## src/rtl/lii_pkg.sv

```systemverilog
`default_nettype none
// +----------------------------------------------------------------------+
// | lii_pkg: shared LII beat types and width helpers                     |
// | Rev 1.0                                                              |
// +----------------------------------------------------------------------+
package lii_pkg;

    localparam int LII_ID_W = 8;
    localparam int LII_PW   = 64;

    typedef struct packed {
        logic [LII_PW-1:0]   data;
        logic [LII_ID_W-1:0] src;
        logic [LII_ID_W-1:0] dst;
    } lii_beat_t;

    function automatic int nbeat(input int dw, input int pw);
        return (dw + pw - 1) / pw;
    endfunction

endpackage
`default_nettype wire

```

## src/rtl/lii_skid_buf.sv

```systemverilog
`default_nettype none
// +----------------------------------------------------------------------+
// | lii_skid_buf: 2-entry output buffer with a registered input ready    |
// | Rev 1.0                                                              |
// +----------------------------------------------------------------------+
module lii_skid_buf #(
    parameter int W = 392
) (
    input  logic         aclk,
    input  logic         arstn,
    input  logic [W-1:0] in_data,
    input  logic         in_valid,
    output logic         in_ready,
    output logic [W-1:0] out_data,
    output logic         out_valid,
    input  logic         out_ready
);

    logic [W-1:0] mem_q [2];
    logic [W-1:0] mem_d [2];
    logic         rd_ptr_q, rd_ptr_d;
    logic         wr_ptr_q, wr_ptr_d;
    logic [1:0]   count_q,  count_d;
    logic         in_ready_q, in_ready_d;
    logic         push, pop;

    assign in_ready  = in_ready_q;
    assign out_valid = (count_q != 2'd0);
    assign out_data  = mem_q[rd_ptr_q];

    always_comb begin
        mem_d      = mem_q;
        rd_ptr_d   = rd_ptr_q;
        wr_ptr_d   = wr_ptr_q;
        push       = in_valid && in_ready_q;
        pop        = out_valid && out_ready;
        if (push) begin
            mem_d[wr_ptr_q] = in_data;
            wr_ptr_d        = ~wr_ptr_q;
        end
        if (pop) begin
            rd_ptr_d = ~rd_ptr_q;
        end
        count_d    = count_q + {1'b0, push} - {1'b0, pop};
        // Ready is computed from next occupancy so it never depends on out_ready combinationally.
        in_ready_d = (count_d != 2'd2);
    end

    always_ff @(posedge aclk or negedge arstn) begin
        if (!arstn) begin
            mem_q[0]   <= '0;
            mem_q[1]   <= '0;
            rd_ptr_q   <= 1'b0;
            wr_ptr_q   <= 1'b0;
            count_q    <= 2'd0;
            in_ready_q <= 1'b0;
        end else begin
            mem_q      <= mem_d;
            rd_ptr_q   <= rd_ptr_d;
            wr_ptr_q   <= wr_ptr_d;
            count_q    <= count_d;
            in_ready_q <= in_ready_d;
        end
    end

endmodule
`default_nettype wire

```

## src/rtl/lii_rx_reassembler.sv

```systemverilog
`default_nettype none
// +----------------------------------------------------------------------+
// | lii_rx_reassembler: filters LII beats by dst and packs NBEAT beats   |
// | into one kernel word on an AXI-Stream style output. Rev 1.0          |
// +----------------------------------------------------------------------+
module lii_rx_reassembler
    import lii_pkg::*;
#(
    parameter int                  PW    = LII_PW,
    parameter int                  DW    = 384,
    parameter logic [LII_ID_W-1:0] MY_ID = 8'h01
) (
    input  logic                aclk,
    input  logic                arstn,
    input  logic [PW-1:0]       lii_in_tdata,
    input  logic                lii_in_tvalid,
    output logic                lii_in_tready,
    input  logic [LII_ID_W-1:0] lii_in_src,
    input  logic [LII_ID_W-1:0] lii_in_dst,
    output logic [DW-1:0]       out_stream_tdata,
    output logic                out_stream_tvalid,
    input  logic                out_stream_tready,
    output logic [LII_ID_W-1:0] out_src,
    output logic [15:0]         drop_cnt,
    output logic                src_err
);

    localparam int            NBEAT    = nbeat(DW, PW);
    localparam int            WIDE_W   = NBEAT * PW;
    localparam int            CW       = (NBEAT > 1) ? $clog2(NBEAT) : 1;
    localparam logic [CW-1:0] LAST_IDX = CW'(NBEAT - 1);

    lii_beat_t             beat;
    logic                  accept, keep, drop;
    logic [CW-1:0]         cnt_q, cnt_d;
    logic [DW-1:0]         word_q, word_d;
    logic [WIDE_W-1:0]     wide;
    logic [LII_ID_W-1:0]   lock_src_q, lock_src_d;
    logic [LII_ID_W-1:0]   word_src;
    logic [15:0]           drop_cnt_q, drop_cnt_d;
    logic                  src_err_q, src_err_d;
    logic                  push;

    assign beat   = '{data: lii_in_tdata, src: lii_in_src, dst: lii_in_dst};
    assign accept = lii_in_tvalid && lii_in_tready;
    assign keep   = accept && (beat.dst == MY_ID);
    assign drop   = accept && (beat.dst != MY_ID);

    assign drop_cnt = drop_cnt_q;
    assign src_err  = src_err_q;

    always_comb begin
        cnt_d      = cnt_q;
        lock_src_d = lock_src_q;
        drop_cnt_d = drop_cnt_q;
        src_err_d  = src_err_q;
        push       = 1'b0;
        // Insert into a beat-aligned view; bits above DW fall away, truncating the last beat.
        wide       = WIDE_W'(word_q);
        word_src   = (cnt_q == '0) ? beat.src : lock_src_q;
        if (keep) begin
            wide[cnt_q*PW +: PW] = beat.data;
            if (cnt_q == '0) begin
                lock_src_d = beat.src;
            end else if (beat.src != lock_src_q) begin
                src_err_d = 1'b1;
            end
            if (cnt_q == LAST_IDX) begin
                cnt_d = '0;
                push  = 1'b1;
            end else begin
                cnt_d = cnt_q + 1'b1;
            end
        end
        word_d = wide[DW-1:0];
        if (drop && (drop_cnt_q != 16'hFFFF)) begin
            drop_cnt_d = drop_cnt_q + 16'd1;
        end
    end

    always_ff @(posedge aclk or negedge arstn) begin
        if (!arstn) begin
            cnt_q      <= '0;
            word_q     <= '0;
            lock_src_q <= '0;
            drop_cnt_q <= '0;
            src_err_q  <= 1'b0;
        end else begin
            cnt_q      <= cnt_d;
            word_q     <= word_d;
            lock_src_q <= lock_src_d;
            drop_cnt_q <= drop_cnt_d;
            src_err_q  <= src_err_d;
        end
    end

    lii_skid_buf #(
        .W (DW + LII_ID_W)
    ) u_skid (
        .aclk      (aclk),
        .arstn     (arstn),
        .in_data   ({word_src, word_d}),
        .in_valid  (push),
        .in_ready  (lii_in_tready),
        .out_data  ({out_src, out_stream_tdata}),
        .out_valid (out_stream_tvalid),
        .out_ready (out_stream_tready)
    );

endmodule
`default_nettype wire

```

## config.mk

```make
export PLATFORM = ihp-sg13g2
export DESIGN_NAME = lii_rx_reassembler
export DESIGN_NICKNAME = d
export VERILOG_FILES = /design/src/rtl/lii_pkg.sv /design/src/rtl/lii_skid_buf.sv /design/src/rtl/lii_rx_reassembler.sv
export SDC_FILE = /design/constraint.sdc
export NUM_CORES = 2
export LEC_CHECK = 0
export BUFFER_PORTS_ARGS = -buffer_cell sg13g2_buf_2
export CAP_MARGIN = 10
export CORE_MARGIN = 17
export CORE_UTILIZATION = 35
export CTS_CLUSTER_DIAMETER = 30
export CTS_CLUSTER_SIZE = 6
export DETAILED_ROUTE_END_ITERATION = 8
export PLACE_DENSITY_LB_ADDON = 0.25
export SETUP_SLACK_MARGIN = 0.4
export SLEW_MARGIN = 20
export SYNTH_ARGS = -nofsm -noshare
export SYNTH_HDL_FRONTEND = slang
export SYNTH_SLANG_ARGS = --single-unit
```

## constraint.sdc

```tcl
create_clock -name aclk -period 1.5 [get_ports aclk]
set_clock_uncertainty 0.15 [all_clocks]
set_input_delay 0.15 -clock aclk [delete_from_list [all_inputs] [get_ports aclk]]
set_output_delay 0.15 -clock aclk [all_outputs]
set_load 0.005 [all_outputs]
```

==> metrics.md <==
| Metric | Value |
|---|---|
| Initial core utilization | 0.3536 |
| First-pass GRT wire length | 275900 um |
| Max-fanout violation count | 1 |
| WL Metal2 | 93730 um |
| Number of diodes | 0 |
| Leak Pwr | 9055 nW |
| Pin count of the biggest net entering global routing | 17 |
| Final hold viol count | 0 |
| Drt pass-1 iters | 4 |
| DRT Wirelength | 186900 um |
| Period utilisation layout | 1.188 |
| F_max | 0.5612 GHz |
| TAP cells | 0 |
| Critical path buffers and inverters | 7 |
| Area Growth Syn to Fin | 42.76% |
| Dpl cells | 4548 |
| Detailed placement HPWL | 139100 um |
| Max Cap Violations | 0 |
| YS warnings | 1 |
| Die Ht | 534.0 um |
| CTS tree | done |
| Mapped cell area | 87500 sq um |
| IO Port Bufs | 494 |
| Post-route ant nets | 0 |
| Worst R2R Setup Slack | -130 ps |
| Cell-internal power | 0.08834 W |
| Fin Hold WS | 32.11 ps |
| Final #Nets | 5230 |
| Worst path cell trace | buf_2 -> nand2b_2 -> dlygate4sd3_1 -> nor4_2 -> nand3_1 -> buf_4 -> buf_4 -> buf_4 -> buf_1 -> buf_1 -> nand2_1 -> o21ai_1 |
| CP Launch Type | primary input |
| Post-synthesis sequential area ratio | 0.6366 |
| Die W | 534.0 um |
| PD cells | 836.3 nW/um^2 |
| Die ar. | 285200 sq um |
| Synth top area share | 0.6366 |
| WL Metal4 | 923 um |
| Gr usage total | 0.08269 |
| Clock latency on the worst-skew pair | 450 ps |
| Hold crit path type | in2reg |
| Reg power frac | 0.397 |
| DRC | 0 |
| Final std cells w/o fill | 5418 |
| Most common cell in the netlist | dfrbpq_1 |
| Via count | 31870 |
| Clk network pwr share | 0.590 |
| Yosys top cell by area | dfrbpq_1 |
| Via density | 5.882 |
| Final WS setup | -282.0 ps |
| Worst slew pin tran | 504.3 ps |
| Violated checks | fanout limit, setup timing |
| Worst Setup End Kind | flip-flop |
| Critical-path maximum fanout | 8 |
| Peak VDD IR | 52.80 mV |
| Worst EP required | 1670 ps |
| Sw Pwr | 0.01613 W |
| Row count | 131 |
| Multi-input logic area | 28100 sq um |
| Mean area per synthesized cell | 24.03 sq um |
| Yosys reg bits | 1137 |
| Share of layout cells above drive strength 1 | 0.3127 |
| Fin crit period | 1782 ps |
| Clock slew at reported path FFs | 20 ps |
| Mapped Cells | 3642 |
| Final Max Tran Viols | 0 |
| Placer Congestion | 0.5346 |
| Crit path kind | in2reg |
| I/O pins | 495 |
| Final Setup Violations | 1320 |
| Antenna violations before repair | 2 |
| CP peak stage delay | 490 ps |
| Metal3 wire length | 92180 um |
| Unique masters post-synth | 33 |
| Routed length per placed instance | 34.49 um |
| CP dominant cell by count | buf_4 |
| Syn nets | 3726 |
| Post-Route Utilization | 0.5049 |
| CTS Root Buffer Type | buf_16 |
| H-Tree Depth | 6 |
| Core area | 247400 sq um |
| CTS Buf Count | 414 |
| Flip-flop and latch area | 55700 sq um |
| Clock sink total | 1137 |
| Synth Flop Type | dfrbpq_1 |
| RSZ-0062 raised after global routing | true |
| Critical path's slowest cell | dlygate4sd3_1 |
| Switching portion of total power | 0.1543 |
| Vias in the first global route | 35430 |
| Max_slew headroom | 0.7989 |
| Part of the power in combinational logic | 0.013 |
| Post-synth top cells | dfrbpq_1, mux2_1, o21ai_1 |
| Area contributors post-synth | dfrbpq_1, mux2_1, o21ai_1, nand2_1, buf_1 |
| Clock Tree Buf Depth | 4 |
| Outcome | finished with violations |
| DR iter-0 viols | 1120 |
| Crit path DAT | 1960 ps |
| Total gr overflow | 0 |
| Setup TNS | -105760 ps |
| Largest delay contributor family on the critical path | buffers and inverters |
| Fillers | 12690 |
==> logic make-up (layout without fill, tap and decap cells) <==
| logic type | after synthesis | after routing | synth area share |
|---|---|---|---|
| buf+inv | 381 | 2157 | 0.04568 |
| compound gates | 520 | 520 | 0.05422 |
| simple gates | 576 | 576 | 0.05145 |
| flops | 1137 | 1137 | 0.6366 |
| xor+xnor | 26 | 26 | 0.004313 |
| mux | 1002 | 1002 | 0.2078 |
==> what timing repair did <==
item	4_1_cts	5_1_grt
setup endpoints to repair	1546	2011
pin swaps	0	0
gates resized for setup	177	96
hold buffers	99	54
setup buffers	6	23
endpoints found under the hold margin	560	172
gates cloned	0	0
==> through the flow <==
| stage | area [sq um] | worst slack (ps) | total power, W |
|---|---|---|---|
| 2_1_floorplan | 88330 | 74.93 | 0.04204 |
| 4_1_cts | 123000 | -372.3 | 0.1047 |
| 3_3_place_gp | 97300 | -282.8 | 0.04291 |
| 3_5_place_dp | 97340 | -409.0 | 0.04292 |
| 6_report | 124900 | -282.0 | 0.1045 |
| 5_1_grt | 124900 | -534.8 | 0.1066 |
==> path summary, 6_finish.rpt <==
path,depth (start not counted),to,startpoint
max in group asynchronous,7,u_skid.mem_q[164],arstn
max reg2reg,11,u_skid.mem_q[378],u_skid.in_ready
min,7,cnt_q[0],lii_in_tvalid
min in group asynchronous,3,u_skid.mem_q[491],arstn
max,12,u_skid.mem_q[378],lii_in_dst[1]
min reg2reg,2,u_skid.mem_q[621],u_skid.mem_q[621]
==> flip-flops by register name, indices dropped and copies added (netlist names) <==
name,cells
u_skid.rd_ptr_q,1
cnt_q,3
u_skid.count_q,2
word_q,320
u_skid.in_ready,1
drop_cnt,16
src_err,1
u_skid.mem_q,784
lock_src_q,8
u_skid.wr_ptr_q,1
==> power groups by stage <==
| stage | registers [W] | logic (W) | clock network [W] |
|---|---|---|---|
| after floorplan | 0.0417 | 0.000302 | 0 |
| after global placement | 0.0418 | 0.00114 | 0 |
| after detailed placement | 0.0418 | 0.00115 | 0 |
| after CTS | 0.0415 | 0.00132 | 0.0619 |
| after global routing | 0.0415 | 0.00152 | 0.0636 |
| final | 0.0415 | 0.00138 | 0.0616 |
==> per-layer routing <==
layer   global-route usage  part of all wire  vias up
Metal3              0.1501              0.49      123
Metal2              0.1831              0.50    14880
Metal1                   -                 -    16860
Metal5                   0           0.00011        -
Metal4                   0            0.0049        4
==> layout make-up <==
class	instances	area share
flip-flops and latches	1137	0.4459
clock buffers	497	0.1728
clock inverters	191	0.01007
inverters	69	0.003050
multi-input cells	2124	0.2250
repair buffers	1400	0.1432
==> layout by cell type (no fill, tap or decap), types with 2 or more instances in the layout <==
| cell type | n |
|---|---|
| dfrbpq_1 | 1136 |
| nor3_1 | 4 |
| dlygate4sd3_1 | 153 |
| o21ai_1 | 513 |
| nor2_1 | 5 |
| and3_1 | 2 |
| nand3_1 | 7 |
| buf_2 | 627 |
| mux2_2 | 89 |
| inv_4 | 15 |
| a21o_1 | 3 |
| and2_1 | 2 |
| nand2b_1 | 2 |
| nand2_1 | 459 |
| inv_2 | 78 |
| or2_1 | 3 |
| buf_8 | 166 |
| nor4_2 | 4 |
| buf_1 | 306 |
| mux2_1 | 913 |
| buf_16 | 512 |
| nand2_2 | 66 |
| nand4_1 | 7 |
| and4_1 | 7 |
| xnor2_1 | 17 |
| a221oi_1 | 3 |
| nor4_1 | 2 |
| buf_4 | 133 |
| inv_1 | 167 |
| xor2_1 | 9 |
==> tightest hold or removal path, stage by stage <==
cell and delay [ps]:
buf_2 60, nand2_1 40, buf_4 100, nor2_2 60
nand2_2 40, buf_1 90, xnor2_1 60
Note: power is estimated with default switching activity, not from simulation.
